--- config.mk ---
export PLATFORM = asap7
export DESIGN_NAME = interrupt_ack_sequencer
export DESIGN_NICKNAME = d
export VERILOG_FILES = /design/src/rtl/interrupt_ack_sequencer_pkg.sv /design/src/rtl/interrupt_ack_sequencer_in_service_tracker.sv /design/src/rtl/interrupt_ack_sequencer.sv
export SDC_FILE = /design/constraint.sdc
export NUM_CORES = 1
export LEC_CHECK = 0
export ABC_CLOCK_PERIOD_IN_PS = 430
export BUFFER_PORTS_ARGS = -buffer_cell BUFx4_ASAP7_75t_R
export CORE_UTILIZATION = 55
export CORNER = BC
export CTS_BUF_LIST = BUFx2_ASAP7_75t_R
export CTS_CLUSTER_SIZE = 24
export DETAILED_ROUTE_END_ITERATION = 12
export PLACE_DENSITY = 0.79
export SLEW_MARGIN = 25
export SYNTH_ARGS = -nofsm -noshare
export SYNTH_HDL_FRONTEND = slang
export SYNTH_SLANG_ARGS = --single-unit
--- constraint.sdc ---
# times in ps, capacitances in fF
create_clock -name clock -period 430 [get_ports clock]
set_input_delay 21.5 -clock clock [delete_from_list [all_inputs] [get_ports clock]]
set_output_delay 21.5 -clock clock [all_outputs]
set_load 0.5 [all_outputs]
--- src/rtl/interrupt_ack_sequencer_pkg.sv ---
// Shared definitions for the 8259A interrupt-acknowledge sequencer and the
// priority resolver: level count, spurious level, FSM state encodings and the
// bit/level helper functions used by both sides.
package interrupt_ack_sequencer_pkg;

   localparam int         NUM_LEVELS     = 8;
   localparam logic [2:0] SPURIOUS_LEVEL = 3'd7;

   localparam logic [1:0] ST_IDLE = 2'd0;
   localparam logic [1:0] ST_REQ  = 2'd1;
   localparam logic [1:0] ST_ACK1 = 2'd2;
   localparam logic [1:0] ST_ACK2 = 2'd3;

   // result[i] = value[(i + amount) mod 8]
   function automatic logic [7:0] rotate_right(input logic [7:0] value, input logic [2:0] amount);
      logic [7:0] result;
      logic [2:0] src;
      result = '0;
      for (int i = 0; i < NUM_LEVELS; i++) begin
         src       = 3'(i) + amount;
         result[i] = value[src];
      end
      return result;
   endfunction

   // result[i] = value[(i - amount) mod 8]
   function automatic logic [7:0] rotate_left(input logic [7:0] value, input logic [2:0] amount);
      logic [7:0] result;
      logic [2:0] src;
      result = '0;
      for (int i = 0; i < NUM_LEVELS; i++) begin
         src       = 3'(i) - amount;
         result[i] = value[src];
      end
      return result;
   endfunction

   // Lowest set bit wins (bit 0 is highest priority in the unrotated frame).
   function automatic logic [7:0] resolv_priority(input logic [7:0] value);
      return value & (~value + 8'd1);
   endfunction

   function automatic logic [7:0] num2bit(input logic [2:0] level);
      return 8'd1 << level;
   endfunction

   function automatic logic [2:0] bit2num(input logic [7:0] value);
      logic [2:0] level;
      level = 3'd0;
      for (int i = NUM_LEVELS - 1; i >= 0; i--) begin
         if (value[i]) level = 3'(i);
      end
      return level;
   endfunction

endpackage

--- src/rtl/interrupt_ack_sequencer_in_service_tracker.sv ---
// in_service_tracker: holds the in-service register and the priority rotation,
// applies EOI / set-priority commands and computes the highest in-service level.
// Ports:
//   clock, reset                 clock and async active-high reset
//   set_en, set_level            set ISR bit (first INTA of a real request)
//   clear_en, clear_level        clear ISR bit without rotation (auto-EOI)
//   eoi_nonspecific/specific     EOI command pulses, eoi_level selects level
//   rotate_on_eoi, set_priority  rotation controls
//   in_service_register          ISR
//   highest_level_in_service     one-hot highest ISR bit under current rotation
//   priority_rotate              lowest-priority level
module in_service_tracker
   import interrupt_ack_sequencer_pkg::*;
(
   input  logic       clock,
   input  logic       reset,
   input  logic       set_en,
   input  logic [2:0] set_level,
   input  logic       clear_en,
   input  logic [2:0] clear_level,
   input  logic       eoi_nonspecific,
   input  logic       eoi_specific,
   input  logic [2:0] eoi_level,
   input  logic       rotate_on_eoi,
   input  logic       set_priority,
   output logic [7:0] in_service_register,
   output logic [7:0] highest_level_in_service,
   output logic [2:0] priority_rotate
);

   logic [2:0] top_offset;
   logic [2:0] eoi_target;
   logic       eoi_hit;
   logic [7:0] eoi_mask;
   logic [7:0] auto_mask;
   logic [7:0] set_mask;
   logic [7:0] isr_next;
   logic [2:0] rotate_next;

   // Rotate so the highest-priority level (priority_rotate + 1) sits at bit 0,
   // pick the lowest set bit, then rotate back into level numbering.
   always_comb begin
      top_offset               = priority_rotate + 3'd1;
      highest_level_in_service = rotate_left(resolv_priority(rotate_right(in_service_register, top_offset)),
                                             top_offset);
   end

   always_comb begin
      eoi_target = eoi_level;
      eoi_hit    = 1'b0;
      if (eoi_specific) begin
         eoi_target = eoi_level;
         eoi_hit    = in_service_register[eoi_level];
      end else if (eoi_nonspecific) begin
         eoi_target = bit2num(highest_level_in_service);
         eoi_hit    = |highest_level_in_service;
      end
      eoi_mask  = eoi_hit  ? num2bit(eoi_target)  : 8'd0;
      auto_mask = clear_en ? num2bit(clear_level) : 8'd0;
      set_mask  = set_en   ? num2bit(set_level)   : 8'd0;
      // clears first, then the set, so a same-cycle set on the same bit survives
      isr_next  = (in_service_register & ~eoi_mask & ~auto_mask) | set_mask;

      rotate_next = priority_rotate;
      if (set_priority) begin
         rotate_next = eoi_level;
      end else if (eoi_hit && rotate_on_eoi) begin
         rotate_next = eoi_target;
      end
   end

   always_ff @(posedge clock or posedge reset) begin
      if (reset) begin
         in_service_register <= 8'd0;
         priority_rotate     <= 3'd7;
      end else begin
         in_service_register <= isr_next;
         priority_rotate     <= rotate_next;
      end
   end

endmodule

--- src/rtl/interrupt_ack_sequencer.sv ---
// interrupt_ack_sequencer: runs the 8086-mode two-pulse INTA handshake around
// the priority resolver, drives INT and the vector, and owns the ISR / rotation
// state through in_service_tracker.
// Build option: define INTACK_AUTO_EOI_EN to clear the acknowledged ISR bit at
// the end of the second INTA (auto-EOI, no rotation).
// Ports:
//   clock, reset                 clock and async active-high reset
//   interrupt[7:0]               one-hot resolver winner, 0 = none
//   ack_edge, ack_end            INTA falling / rising edge pulses
//   eoi_nonspecific, eoi_specific, eoi_level, rotate_on_eoi, set_priority
//                                OCW command pulses
//   vector_base[4:0]             ICW2 T7..T3
//   int_out                      INT to CPU
//   in_service_register, highest_level_in_service, priority_rotate
//                                fed back to the resolver
//   vector_out, vector_valid     vector byte and bus-drive qualifier
//
// state | meaning
// IDLE  | no handshake; waits for a non-zero resolver result
// REQ   | INT asserted, waiting for first INTA
// ACK1  | level latched, waiting for second INTA
// ACK2  | vector on bus until INTA rises
module interrupt_ack_sequencer
   import interrupt_ack_sequencer_pkg::*;
(
   input  logic       clock,
   input  logic       reset,
   input  logic [7:0] interrupt,
   input  logic       ack_edge,
   input  logic       ack_end,
   input  logic       eoi_nonspecific,
   input  logic       eoi_specific,
   input  logic [2:0] eoi_level,
   input  logic       rotate_on_eoi,
   input  logic       set_priority,
   input  logic [4:0] vector_base,
   output logic       int_out,
   output logic [7:0] in_service_register,
   output logic [7:0] highest_level_in_service,
   output logic [2:0] priority_rotate,
   output logic [7:0] vector_out,
   output logic       vector_valid
);

   logic [1:0] state;
   logic [2:0] ack_level;
   logic       isr_set_en;
   logic       auto_clear_en;

   assign isr_set_en = (state == ST_REQ) && ack_edge && (interrupt != 8'd0);

`ifdef INTACK_AUTO_EOI_EN
   // A spurious handshake latched level 7 without setting it; since auto-EOI
   // keeps the ISR empty outside ACK1/ACK2, ISR[7] is already clear then.
   assign auto_clear_en = (state == ST_ACK2) && ack_end;
`else
   assign auto_clear_en = 1'b0;
`endif

   in_service_tracker u_tracker (
      .clock                    (clock),
      .reset                    (reset),
      .set_en                   (isr_set_en),
      .set_level                (bit2num(interrupt)),
      .clear_en                 (auto_clear_en),
      .clear_level              (ack_level),
      .eoi_nonspecific          (eoi_nonspecific),
      .eoi_specific             (eoi_specific),
      .eoi_level                (eoi_level),
      .rotate_on_eoi            (rotate_on_eoi),
      .set_priority             (set_priority),
      .in_service_register      (in_service_register),
      .highest_level_in_service (highest_level_in_service),
      .priority_rotate          (priority_rotate)
   );

   always_ff @(posedge clock or posedge reset) begin
      if (reset) begin
         state        <= ST_IDLE;
         ack_level    <= 3'd0;
         int_out      <= 1'b0;
         vector_out   <= 8'd0;
         vector_valid <= 1'b0;
      end else begin
         case (state)
            ST_IDLE: begin
               if (interrupt != 8'd0) begin
                  state   <= ST_REQ;
                  int_out <= 1'b1;
               end
            end
            ST_REQ: begin
               // a request withdrawn before INTA is answered as spurious
               if (ack_edge) begin
                  ack_level <= (interrupt != 8'd0) ? bit2num(interrupt) : SPURIOUS_LEVEL;
                  int_out   <= 1'b0;
                  state     <= ST_ACK1;
               end
            end
            ST_ACK1: begin
               if (ack_edge) begin
                  vector_out   <= {vector_base, ack_level};
                  vector_valid <= 1'b1;
                  state        <= ST_ACK2;
               end
            end
            ST_ACK2: begin
               if (ack_end) begin
                  vector_valid <= 1'b0;
                  state        <= ST_IDLE;
               end
            end
            default: state <= ST_IDLE;
         endcase
      end
   end

endmodule

# --- Word-level counts from Yosys, hierarchy flattened ---
# Cells that the tools add are included.
op_classes:
  reduce_logical: 14
  muxes: 70
  magnitude_cmp: 17
  n_eq_ne: 7
  n_bitwise: 5
  add_sub_neg: 17
  shift: 2
ops:
  columns: ["operator", "n"]
  rows:
  - ["3-bit by 4-bit < comparator with 1-bit output (second input constant)", 17]
  - ["3-bit 2-to-1 mux", 21]
  - ["1-bit binary-select mux with 3-bit select", 17]
  - ["1-bit 2-to-1 mux", 23]
  - ["8-bit AND", 2]
  - ["8-bit 2-to-1 mux", 2]
  - ["8-bit inverter", 2]
  - ["1-bit by 3-bit left shift with 8-bit output (first input constant)", 2]
  - ["3-bit adder (first input constant)", 4]
  - ["3-bit subtractor (first input constant)", 4]
  - ["8-bit by 1-bit adder with 8-bit output (second input constant)", 1]
  - ["2-bit 2-to-1 mux", 4]
  - ["2-bit != test (second input constant)", 4]
  - ["8-bit bitwise OR", 1]
  - ["2-bit case mux with 4 select lines", 1]
  - ["8-bit nonzero test", 1]
  - ["8-bit OR reduction", 1]
  - ["2-bit by 3-bit adder with 3-bit output (first input constant)", 2]
  - ["3-bit AND reduction", 2]
  - ["2-bit nonzero test", 3]
  - ["1-bit by 3-bit subtractor with 3-bit output (first input constant)", 2]
  - ["2-bit by 3-bit subtractor with 3-bit output (first input constant)", 2]
  - ["2-bit == test (second input constant)", 2]
  - ["1-bit case mux with 2 select lines", 2]
  - ["7 further kinds", 10]
word_totals:
  wordCells: 139
  input_bits: 24
  reg_bits: 26

# --- Depth between registers and ports, before layout ---
# Gate-level depths: netlist of the first run.
depth:
  depth_word: 24
  mapped_depth: 15
  mapped_depth_nobuf: 11

# --- Cells and area by module ---
# Synthesis of the first run repeated with hierarchy kept, for this count alone.
unflattened:
  hier_cells: 393
  area_unflattened_um2: 46.408
by_module_without_submodules:
  columns: ["module", "instances", "seq_area_each_um2", "cells_each", "area_each_um2"]
  rows:
  - ["in_service_tracker", 1, 4.170, 301, 34.540]
  - ["interrupt_ack_sequencer", 1, 5.686, 92, 11.868]

# --- Worst setup path after synthesis of the first run ---
# No wires, ideal clock.
synth_timing:
  kind: "reg2reg"
  start: "register u_tracker.priority_rotate[0]"
  end: "register u_tracker.in_service_register[1]"
  path_stages_with_launch: 13
  t_required_ps: 424.3
  path_slack_ps: 75.5
  n_path_buf: 1
  synth_period_minus_slack_ps: 354.5
  arrival_ps: 348.7
  path_cell_list: "DFFASRHQNx1 INVx1 BUFx3 OA211x2 OR3x2 AO22x2 OR4x1 OA33x2 AO32x1 AND5x1 OA21x2 OR4x1 AO32x1"
synth_via:
  elab_chain_len: 24
synth_rtl:
  columns: ["element", "line", "rtl"]
  rows:
  - ["start: declaration", "interrupt_ack_sequencer_in_service_tracker.sv:28", "output logic [2:0] priority_rotate"]
  - ["start signal: assignment", "interrupt_ack_sequencer_in_service_tracker.sv:78", "priority_rotate <= rotate_next;"]
  - ["3-bit by 1-bit adder with 3-bit output *", "interrupt_ack_sequencer_in_service_tracker.sv:43", "top_offset = priority_rotate + 3'd1;"]
  - ["1-bit by 3-bit adder with 3-bit output (tied with other cells)", "interrupt_ack_sequencer_pkg.sv:20", "src = 3'(i) + amount;"]
  - ["1-bit binary-select mux with 3-bit select", "interrupt_ack_sequencer_pkg.sv:21", "result[i] = value[src];"]
  - ["1-bit 2-to-1 mux (not written as such)", "interrupt_ack_sequencer_pkg.sv:21", null]
  - ["8-bit inverter", "interrupt_ack_sequencer_pkg.sv:40", "return value & (~value + 8'd1);"]
  - ["8-bit by 1-bit adder with 8-bit output", "interrupt_ack_sequencer_pkg.sv:40", null]
  - ["8-bit AND", "interrupt_ack_sequencer_pkg.sv:40", null]
  - ["1-bit binary-select mux with 3-bit select", "interrupt_ack_sequencer_pkg.sv:33", "result[i] = value[src];"]
  - ["[9 not listed]", null, null]
  - ["3-bit 2-to-1 mux", "interrupt_ack_sequencer_in_service_tracker.sv:54", "end else if (eoi_nonspecific) begin"]
  - ["3-bit 2-to-1 mux", "interrupt_ack_sequencer_in_service_tracker.sv:51", "if (eoi_specific) begin"]
  - ["1-bit by 3-bit left shift with 8-bit output", "interrupt_ack_sequencer_pkg.sv:44", "return 8'd1 << level;"]
  - ["8-bit 2-to-1 mux *", "interrupt_ack_sequencer_in_service_tracker.sv:58", "eoi_mask = eoi_hit ? num2bit(eoi_target) : 8'd0;"]
  - ["8-bit inverter *", "interrupt_ack_sequencer_in_service_tracker.sv:62", "isr_next = (in_service_register & ~eoi_mask & ~auto_mask) | set_mask;"]
  - ["8-bit AND *", "interrupt_ack_sequencer_in_service_tracker.sv:62", null]
  - ["8-bit bitwise OR *", "interrupt_ack_sequencer_in_service_tracker.sv:62", null]
  - ["net u_tracker.isr_next[1]", "interrupt_ack_sequencer_in_service_tracker.sv:37", "logic [7:0] isr_next;"]
  - ["end signal: assignment", "interrupt_ack_sequencer_in_service_tracker.sv:77", "in_service_register <= isr_next;"]
  - ["end: declaration", "interrupt_ack_sequencer_in_service_tracker.sv:26", "output logic [7:0] in_service_register,"]
# The timed path passes the listed nets; every way through them passes the cells marked *. The select of a mux whose other input is x is not followed.
# A chain may end at the register's enable or synchronous reset.

# --- Worst setup path in the final report of the first run ---
layout_timing:
  start: "register u_tracker.priority_rotate[0]"
  end: "register u_tracker.in_service_register[7]"
# Same word-level chain as after synthesis.

==> results of run 1 <==
==> state kept, by name, indices dropped and copies added, names as in the netlist <==
| signal | count |
|---|---|
| u_tracker.priority_rotate | 3 |
| u_tracker.in_service_register | 8 |
| state | 2 |
| vector_out | 8 |
| int_out | 1 |
| ack_level | 3 |
| vector_valid | 1 |
==> synth_stat cells, types with 4 or more instances <==
library cell | count | area, um2
INVx1 | 45 | 1.968
NAND2x1 | 35 | 3.062
DFFASRHQNx1 | 26 | 9.856
OR3x1 | 26 | 2.274
OA21x2 | 25 | 2.552
OA211x2 | 23 | 2.683
AND2x2 | 21 | 1.837
AO21x1 | 16 | 1.400
AND3x1 | 14 | 1.225
BUFx2 | 12 | 0.8748
AOI21x1 | 11 | 1.283
OR4x1 | 11 | 1.123
AO32x1 | 10 | 1.166
NOR2x1 | 10 | 0.8748
OR2x2 | 8 | 0.6998
AND4x1 | 7 | 0.7144
AOI22x1 | 7 | 1.021
OAI21x1 | 7 | 0.8165
XNOR2x2 | 5 | 0.8019
AO221x1 | 4 | 0.5832
AO31x2 | 4 | 0.9331
OR5x1 | 4 | 0.4666
==> worst max-delay path by stage <==
| stage | startpoint | end | slack [ps] | cells after the start |
|---|---|---|---|---|
| after global placement | u_tracker.priority_rotate[0]$_DFFE_PP1P_ | u_tracker.in_service_register[1]$_DFF_PP0_ | 46 | 11 |
| after global routing | u_tracker.priority_rotate[0]$_DFFE_PP1P_ | u_tracker.in_service_register[5]$_DFF_PP0_ | 24 | 11 |
| after floorplan | u_tracker.priority_rotate[0]$_DFFE_PP1P_ | u_tracker.in_service_register[1]$_DFF_PP0_ | 76 | 12 |
| after detailed placement | u_tracker.priority_rotate[0]$_DFFE_PP1P_ | u_tracker.in_service_register[5]$_DFF_PP0_ | 40 | 11 |
| after CTS | u_tracker.priority_rotate[0]$_DFFE_PP1P_ | u_tracker.in_service_register[5]$_DFF_PP0_ | 35 | 11 |
| final | u_tracker.priority_rotate[0]$_DFFE_PP1P_ | u_tracker.in_service_register[7]$_DFF_PP0_ | 26 | 11 |
==> cells by family after synthesis <==
group,synth area share
compound gates,0.3460
other cells,0.001020
buf+inv,0.08192
xor+xnor,0.02243
simple gates,0.3188
flops,0.2298
==> per-stage QoR <==
step / area, um2 / hold slack (ps)
3_5_place_dp: 50.49 / 37.92
5_1_grt: 51.21 / 1.624
3_3_place_gp: 50.49 / 37.84
4_1_cts: 50.77 / 0.1051
6_report: 51.21 / 3.881
2_1_floorplan: 43.99 / 26.04
==> per-layer routing <==
| metal | GRT usage | wire length (um) |
|---|---|---|
| M2 | 0.2511 | 377 |
| M3 | 0.2047 | 488 |
| M4 | 0.02675 | 125 |
| M5 | 0.01701 | 28 |
| M6 | 0 | 0 |
| M7 | 0 | 0 |
==> timing repair <==
item | in CTS | in global routing
setup buffers | 0 | 0
hold buffers | 0 | 6
gates resized for setup | 0 | 0
endpoints found under the hold margin | 0 | 6
==> worst register-to-register path, delay by kind of cell, from the launching register on <==
family	cells	stage delay, ps
compound gates	6	191
buf+inv	1	35
flops	1	56
simple gates	4	118
==> cell type report <==
cell class / instances / share of cell area
tie cells: 26 / 0.02221
clock inverters: 1 / 0.001139
inverters: 45 / 0.03844
multi-input cells: 273 / 0.5757
clock buffers: 3 / 0.004271
repair buffers: 68 / 0.1293
flip-flops and latches: 26 / 0.1925
well taps: 64 / 0.03645
==> results.md, run 1 <==
- Tot GR Track Use: 0.1030
- Final nets: 467
- Hold Path End: u_tracker.in_service_register[0]$_DFF_PP0_
- Placer Congestion: 0.6146
- Post-route setup TNS: 0 ps
- Routed WL: 1019 um
- Post-synth cell types: 39
- Sequential cell area fraction in the yosys report: 0.2298
- Fin cells: 506
- Main flop type after synthesis: DFFASRHQNx1
- Clock tree buffer depth: 2
- Setup WS pre-CTS: 40.05 ps
- Worst r2r src: u_tracker.priority_rotate[0]$_DFFE_PP1P_
- Worst clock skew: 4.031 ps
- Top delay family on crit path: compound AO/OA/AOI/OAI gates
- Via Count: 3846
- Antenna-violating nets left: 0
- Slew Viols, Final: 0
- Ys Warns: 1
- Critical Path RT: 466 ps
- Max transition margin: 0.4643
- # IOs: 53
- Placeable Area: 76.05 um2
- Largest net degree at the start of global routing: 27
- Commonest non-fill, non-tap cells in the layout: 52 x BUFx4, 45 x INVx1, 35 x NAND2x1
- Worst path cell trace: INVx1, OA211x2, OR3x2, AO22x2, OR4x1, OA33x2, AO32x1, AND5x1, OA21x2, OR4x1, AO32x1
- Most common cell after layout, fill and taps aside: BUFx4
- Minimum clock period after layout: 403.5 ps
- Die ar.: 117.3 um2
- Root Driver: BUFx2
- Part of the cycle the worst path needs: 0.9384
- Max Cap Viol: 0
- Starting Density: 0.5640
- CTS clk-pin slew, worst paths: 33 ps
- Post-Syn Area: 42.89 um2
- 1st-iter DRT viols: 138
- Worst reg2reg setup slack: 26 ps
- Fin util: 0.6733
- Worst setup margin: 26.48 ps
- Worst-Skew Late Latency: 38 ps
- Slew at the pin closest to its max-slew limit: 171.4 ps
- Routed len/inst: 2.014 um
- Run status: completed
- CP max-delay cell: DFFASRHQNx1
- Critical path arrival: 439 ps
- Crit path capture type: register
- Drt first pass iters: 4
- Placed cells: 496
- Final setup fails: 0
- Filler cells: 467
- Level count of the clock H-tree: 1
- Asr flop ratio synth: 1.000
- #FFs+latches synth: 26
- Critical path buffers and inverters: 1
- Via count of the first global-routing pass: 3399
- Worst reg2reg path endpoint: u_tracker.in_service_register[7]$_DFF_PP0_
- Reg area: 9.856 um2
- Number of remaining DRC errors: 0
- Ant diodes: 0
- Hold Startpoint: interrupt[0]
- DP HPWL: 822.9 um
- CP startpoint kind: register
- Die W: 10.83 um
- DR vias/cell: 7.601
- RSZ-0062 raised after global routing: false
- Port-buffer cells: 52
- Aggregate global routing overflow: 0
- Crit path kind: reg2reg
- Global-route wire length before repair: 1630 um
- Class of the worst hold path: in2reg
- Num CTS Buffers: 3
- Area delta synth->final: 19.38%
- Worst reg-to-reg path cell count: 11
- Critical path fanouts, max: 14
- Final hold viol count: 0
- # rows: 32
- Cells after Synth: 362
- Multi-input gate area: 29.48 um2
- DIE HEIGHT: 10.83 um
- Avg Cell Area, Syn: 0.1185 um2
- Share of layout cells above drive strength 1: 0.3869
- CTS tree: built
- Critical Path Max Stage Delay: 56 ps
- Clk sinks: 26
- WHS Path Cells: 2
- Fmax: 2.478 GHz
Power of run 1 is left out: the tool's default activity adds up to more than one toggle a clock period on the data nets, which glitch-free logic cannot reach.
==> inputs of run 2 (changes only) <==
--- a/config.mk
+++ b/config.mk
@@ -7,12 +7,12 @@
 export LEC_CHECK = 0
 export ABC_CLOCK_PERIOD_IN_PS = 430
 export BUFFER_PORTS_ARGS = -buffer_cell BUFx4_ASAP7_75t_R
-export CORE_UTILIZATION = 55
+export CORE_UTILIZATION = 59
 export CORNER = BC
 export CTS_BUF_LIST = BUFx2_ASAP7_75t_R
 export CTS_CLUSTER_SIZE = 24
 export DETAILED_ROUTE_END_ITERATION = 12
-export PLACE_DENSITY = 0.79
+export PLACE_DENSITY_LB_ADDON = 0.15
 export SLEW_MARGIN = 25
 export SYNTH_ARGS = -nofsm -noshare
 export SYNTH_HDL_FRONTEND = slang
==> run 2 against run 1 <==
  * Core utilization rose by 4.3 points
  * Global-route usage grew 0.62 points
  * Via count is 0.26% lower
  * Clock skew fell by 0.99 ps
  * Non-clock buffer count down 4
  * First-iteration DRC count fell by 30%
==> results.md, run 2 (synthesis gave the netlist of run 1 again) <==
- Minimum clock period after layout: 423.4 ps (+19.91 ps)
- Clock tree buffer depth: 2 (unchanged)
- CTS clk-pin slew, worst paths: 31 ps (-2 ps)
- Wire length on M2: 337 um (-11%)
- Post-route setup TNS: 0 ps (unchanged)
- Clk sinks: 26 (unchanged)
- Placer Congestion: 0.6370 (+3.6%)
- Final setup fails: 0 (unchanged)
- Worst reg-to-reg path cell count: 12 (+1)
- DP HPWL: 789 um (-4.1%)
- Worst reg2reg path endpoint: u_tracker.in_service_register[1]$_DFF_PP0_
- DR vias/cell: 7.687 (+1.1%)
- Tot GR Track Use: 0.1092 (+0.006204)
- Die W: 10.53 um (-2.8%)
- Drt first pass iters: 4 (unchanged)
- Placeable Area: 70.96 um2 (-6.7%)
- CTS tree: built
- Commonest non-fill, non-tap cells in the layout: 52 x BUFx4, 45 x INVx1, 35 x NAND2x1
- Worst clock skew: 3.045 ps (-0.9863 ps)
- Slew Viols, Final: 0 (unchanged)
- Crit path kind: reg2reg
- Placed cells: 491 (-1.0%)
- Routed len/inst: 1.996 um (-0.89%)
- Fin cells: 499 (-1.4%)
- Via Count: 3836 (-0.26%)
- Ant diodes: 0 (unchanged)
- Worst reg2reg setup slack: 7 ps (-20 ps)
- Level count of the clock H-tree: 1 (unchanged)
- Critical path fanouts, max: 43 (+29)
- Max Cap Viol: 0 (unchanged)
- Most common cell after layout, fill and taps aside: BUFx4
- Largest net degree at the start of global routing: 44 (+63%)
- DIE HEIGHT: 10.53 um (-2.8%)
- Hold Startpoint: interrupt[2]
- RSZ-0062 raised after global routing: false
- 1st-iter DRT viols: 96 (-30%)
- Post-CTS Setup Bufs: 0 (unchanged)
- Class of the worst hold path: in2reg
- M4 wire length: 134 um (+7.2%)
- Critical path arrival: 461 ps (+21 ps)
- Biggest regs: u_tracker.in_service_register x8, vector_out x8
- Port-buffer cells: 52 (unchanged)
- Final nets: 463 (-0.86%)
- Max transition margin: 0.4468 (-0.01756)
- # IOs: 53 (unchanged)
- Global-route wire length before repair: 1584 um (-2.8%)
- Starting Density: 0.6045 (+0.04044)
- # rows: 31 (-3.1%)
- Root Driver: BUFx2
- Run status: completed
- Slew at the pin closest to its max-slew limit: 177.0 ps (+5.619 ps)
- Critical Path RT: 467 ps (about the same)
- Die ar.: 110.8 um2 (-5.6%)
- Worst r2r src: u_tracker.priority_rotate[1]$_DFFE_PP1P_
- Fmax: 2.362 GHz (-4.7%)
- Aggregate global routing overflow: 0 (unchanged)
- Number of remaining DRC errors: 0 (unchanged)
- M3 wire length: 486 um (-0.41%)
- Via count of the first global-routing pass: 3402 (+0.088%)
- Crit path capture type: register
- Hold Path End: u_tracker.in_service_register[2]$_DFF_PP0_
- Routed WL: 996 um (-2.3%)
- Num CTS Buffers: 3 (unchanged)
- Share of layout cells above drive strength 1: 0.3799 (-0.007015)
- Worst-Skew Late Latency: 37 ps (about the same)
- WHS Path Cells: 2 (unchanged)
- Area delta synth->final: 18.46%
- CP startpoint kind: register
- Antenna-violating nets left: 0 (unchanged)
- Final hold viol count: 0 (unchanged)
- Part of the cycle the worst path needs: 0.9847 (+0.04631)
-- run 2: critical path: stages, from the launching register on --
cell and delay (ps):
DFFASRHQNx1 47, BUFx6f 23, NAND2x1 38, XNOR2x2 38
OR3x2 34, AO22x2 30, OR4x1 35, OA33x2 33
AO32x1 28, AND5x1 21, OA21x2 24, OR4x1 25
AO32x1 22
-- run 2: cell type report --
type | count | area [um2]
multi-input cells | 273 | 29.48
fillers | 416 | 20.15
flip-flops and latches | 26 | 9.856
repair buffers | 64 | 6.342
inverters | 45 | 1.968
well taps | 62 | 1.808
tie cells | 26 | 1.137
clock buffers | 3 | 0.2187
-- run 2: per-stage QoR --
stage / worst slack (ps) / hold WS [ps] / area [um2] / util
CTS: 28.44 / 0.5857 / 50.45 / 0.7109
finish: 6.571 / 2.918 / 50.81 / 0.7160
floorplan: 75.52 / 26.04 / 43.99 / -
detailed placement: 30.94 / 38.14 / 50.23 / 0.7078
global route: 14.05 / 1.853 / 50.81 / 0.7160
global placement: 33.51 / 37.72 / 50.23 / 0.7078
-- run 2: what timing repair did --
action                                  CTS  global route
gates resized for setup                   0             0
hold buffers                              0             5
endpoints found under the hold margin     0             5
endpoints found under the setup margin    0             0
-- run 2: worst max-delay path by stage --
stage / start / to / depth (start not counted)
6_report: u_tracker.priority_rotate[1]$_DFFE_PP1P_ / u_tracker.in_service_register[1]$_DFF_PP0_ / 12
5_1_grt: u_tracker.priority_rotate[1]$_DFFE_PP1P_ / u_tracker.in_service_register[0]$_DFF_PP0_ / 12
4_1_cts: u_tracker.priority_rotate[0]$_DFFE_PP1P_ / u_tracker.in_service_register[1]$_DFF_PP0_ / 11
3_5_place_dp: u_tracker.priority_rotate[0]$_DFFE_PP1P_ / u_tracker.in_service_register[5]$_DFF_PP0_ / 11
3_3_place_gp: u_tracker.priority_rotate[1]$_DFFE_PP1P_ / u_tracker.in_service_register[1]$_DFF_PP0_ / 12
2_1_floorplan: u_tracker.priority_rotate[0]$_DFFE_PP1P_ / u_tracker.in_service_register[1]$_DFF_PP0_ / 12
-- run 2: layer usage --
metal  track usage  up-vias  part of all wire
M7               0        -                 0
M6               0        0                 0
M5         0.02677        0             0.037
M4         0.03049       44              0.13
M3          0.2225      317              0.49
M2          0.2498     2026              0.34
M1               -     1449                 -
Power of run 2 is left out for the same reason.
==> inputs of run 3 (changes only) <==
--- a/config.mk
+++ b/config.mk
@@ -7,7 +7,7 @@
 export LEC_CHECK = 0
 export ABC_CLOCK_PERIOD_IN_PS = 430
 export BUFFER_PORTS_ARGS = -buffer_cell BUFx4_ASAP7_75t_R
-export CORE_UTILIZATION = 59
+export CORE_UTILIZATION = 25
 export CORNER = BC
 export CTS_BUF_LIST = BUFx2_ASAP7_75t_R
 export CTS_CLUSTER_SIZE = 24
==> run 3 against run 2 <==
  * Die area rose by 110%
  * Maximum frequency is 3.6% higher
  * Core utilization down 41 points
  * Via count is 0.26% higher
  * Wire length grew 21%
  * Flip-flop and latch count did not move
  * Critical path type is now reg2out
  * Critical endpoint is now highest_level_in_service[6]
  * Highest routed layer unchanged
==> results.md, run 3 (synthesis gave the netlist of run 1 again) <==
- Final setup fails: 0 (unchanged)
- CP max-delay cell: DFFASRHQNx1
- Final nets: 471 (+1.7%)
- Drt first pass iters: 4 (unchanged)
- Antenna-violating nets left: 0 (unchanged)
- Clk sinks: 26 (unchanged)
- Cts repair resizes: 0 (unchanged)
- Global-route wire length before repair: 1861 um (+17%)
- CP startpoint kind: register
- Minimum clock period after layout: 408.9 ps (-14.57 ps)
- Worst clock skew: 4.211 ps (+1.166 ps)
- Num CTS Buffers: 3 (unchanged)
- Worst r2r src: u_tracker.priority_rotate[0]$_DFFE_PP1P_
- Critical path arrival: 387 ps (-73 ps)
- Crit path kind: reg2out
- 1st-iter DRT viols: 94 (-2.1%)
- Post-route cell area: 52.52 um2 (+3.4%)
- Starting Density: 0.2533 (-0.3512)
- Most common cell after layout, fill and taps aside: BUFx4
- Worst reg2reg setup slack: 23 ps (+16 ps)
- Multi-input gate area: 29.48 um2 (unchanged)
- RSZ-0062 raised after global routing: false
- Routed WL: 1205 um (+21%)
- Critical path fanouts, max: 12 (-72%)
- Commonest non-fill, non-tap cells in the layout: 52 x BUFx4, 45 x INVx1, 35 x NAND2x1
- Placed cells: 529 (+7.7%)
- Clock tree buffer depth: 2 (unchanged)
- Tot GR Track Use: 0.06357 (-0.04560)
- Hold Path End: u_tracker.in_service_register[3]$_DFF_PP0_
- # IOs: 53 (unchanged)
- Fin cells: 542 (+8.6%)
- Crit path capture type: primary output
- DR vias/cell: 7.096 (-7.7%)
- WHS Path Cells: 3 (+1)
- Die W: 15.10 um (+43%)
- Placer Congestion: 0.5761 (-9.6%)
- Routed len/inst: 2.223 um (+11%)
- Port-buffer cells: 52 (unchanged)
- Class of the worst hold path: in2reg
- Area delta synth->final: 22.43%
- Share of layout cells above drive strength 1: 0.3924 (+0.01251)
- Critical path buffers and inverters: 3 (+2)
- CP Depth: 11 (-1)
- Placeable Area: 169.4 um2 (+140%)
- Reg area: 9.856 um2 (unchanged)
- Level count of the clock H-tree: 1 (unchanged)
- Fin util: 0.3101 (-0.4060)
- Max Cap Viol: 0 (unchanged)
- Filler cells: 852 (+100%)
- DP HPWL: 989.2 um (+25%)
- Part of the cycle the worst path needs: 0.9508 (-0.03388)
- Slew Viols, Final: 0 (unchanged)
- Worst reg-to-reg path cell count: 12 (unchanged)
- Die ar.: 228.0 um2 (+110%)
- Aggregate global routing overflow: 0 (unchanged)
- Worst path cell trace: BUFx6f, NAND2x1, OA211x2, OR3x1, AO221x1, BUFx3, OR5x1, OA211x2, OR3x1, OAI21x1, BUFx4
- CTS clk-pin slew, worst paths: 33 ps (+2 ps)
- DIE HEIGHT: 15.10 um (+43%)
- Critical Path Max Stage Delay: 76 ps (+29 ps)
- Max transition margin: 0.4436 (-0.003187)
- Top delay family on crit path: compound AO/OA/AOI/OAI gates
- CTS tree: built
- Run status: completed
- Worst reg2reg path endpoint: u_tracker.in_service_register[5]$_DFF_PP0_
- Number of remaining DRC errors: 0 (unchanged)
- Post-DP Area: 51.57 um2 (+2.7%)
- Slew at the pin closest to its max-slew limit: 178.1 ps (+1.020 ps)
- Hold Startpoint: interrupt[3]
- Critical Path RT: 409 ps (-59 ps)
- Via count of the first global-routing pass: 3521 (+3.5%)
- Worst-Skew Late Latency: 39 ps (+3 ps)
- Via Count: 3846 (+0.26%)
- Biggest regs: u_tracker.in_service_register x8, vector_out x8
- # rows: 48 (+55%)
- Post-route setup TNS: 0 ps (unchanged)
- Fmax: 2.446 GHz (+3.6%)
- Root Driver: BUFx2
- Largest net degree at the start of global routing: 27 (-39%)
- Ant diodes: 0 (unchanged)
- Final hold viol count: 0 (unchanged)
-- run 3: layer usage --
layer  wire [um]  part of all wire  track usage
M3           621              0.52       0.1377
M5            35             0.029      0.01677
M2           477              0.40       0.1402
M4            71             0.059      0.01126
M7             0                 0            0
M6             0                 0            0
-- run 3: worst min-delay path: cells and delay by family --
family,cells,cell delay [ps]
AO/OA/AOI/OAI,1,13
AND/OR/NAND/NOR,1,12
buffers and inverters,1,17
-- run 3: layout make-up --
cell class	count	area share
clock buffers	3	0.004164
clock inverters	1	0.001388
inverters	45	0.03748
well taps	96	0.05330
repair buffers	72	0.1330
multi-input cells	273	0.5614
flip-flops and latches	26	0.1877
tie cells	26	0.02165
-- run 3: stage by stage --
stage | setup slack (ps) | hold WS [ps]
5_1_grt | 4.975 | 5.621
4_1_cts | 20.34 | 0.2418
3_5_place_dp | 30.12 | 37.47
2_1_floorplan | 75.52 | 26.04
6_report | 21.14 | 8.973
3_3_place_gp | 30.17 | 37.49
-- run 3: worst max-delay path by stage --
stage | start | end | slack (ps)
after floorplan | u_tracker.priority_rotate[0]$_DFFE_PP1P_ | u_tracker.in_service_register[1]$_DFF_PP0_ | 76
after global placement | u_tracker.priority_rotate[1]$_DFFE_PP1P_ | u_tracker.in_service_register[7]$_DFF_PP0_ | 30
after detailed placement | u_tracker.priority_rotate[1]$_DFFE_PP1P_ | u_tracker.in_service_register[5]$_DFF_PP0_ | 30
after CTS | u_tracker.priority_rotate[0]$_DFFE_PP1P_ | highest_level_in_service[6] | 20
after global routing | u_tracker.priority_rotate[0]$_DFFE_PP1P_ | highest_level_in_service[6] | 5
final | u_tracker.priority_rotate[1]$_DFFE_PP1P_ | highest_level_in_service[6] | 21
-- run 3: timing repair --
item,4_1_cts,5_1_grt
hold buffers,7,2
hold endpoints to repair,7,2
setup buffers,0,0
Power of run 3 is left out for the same reason.
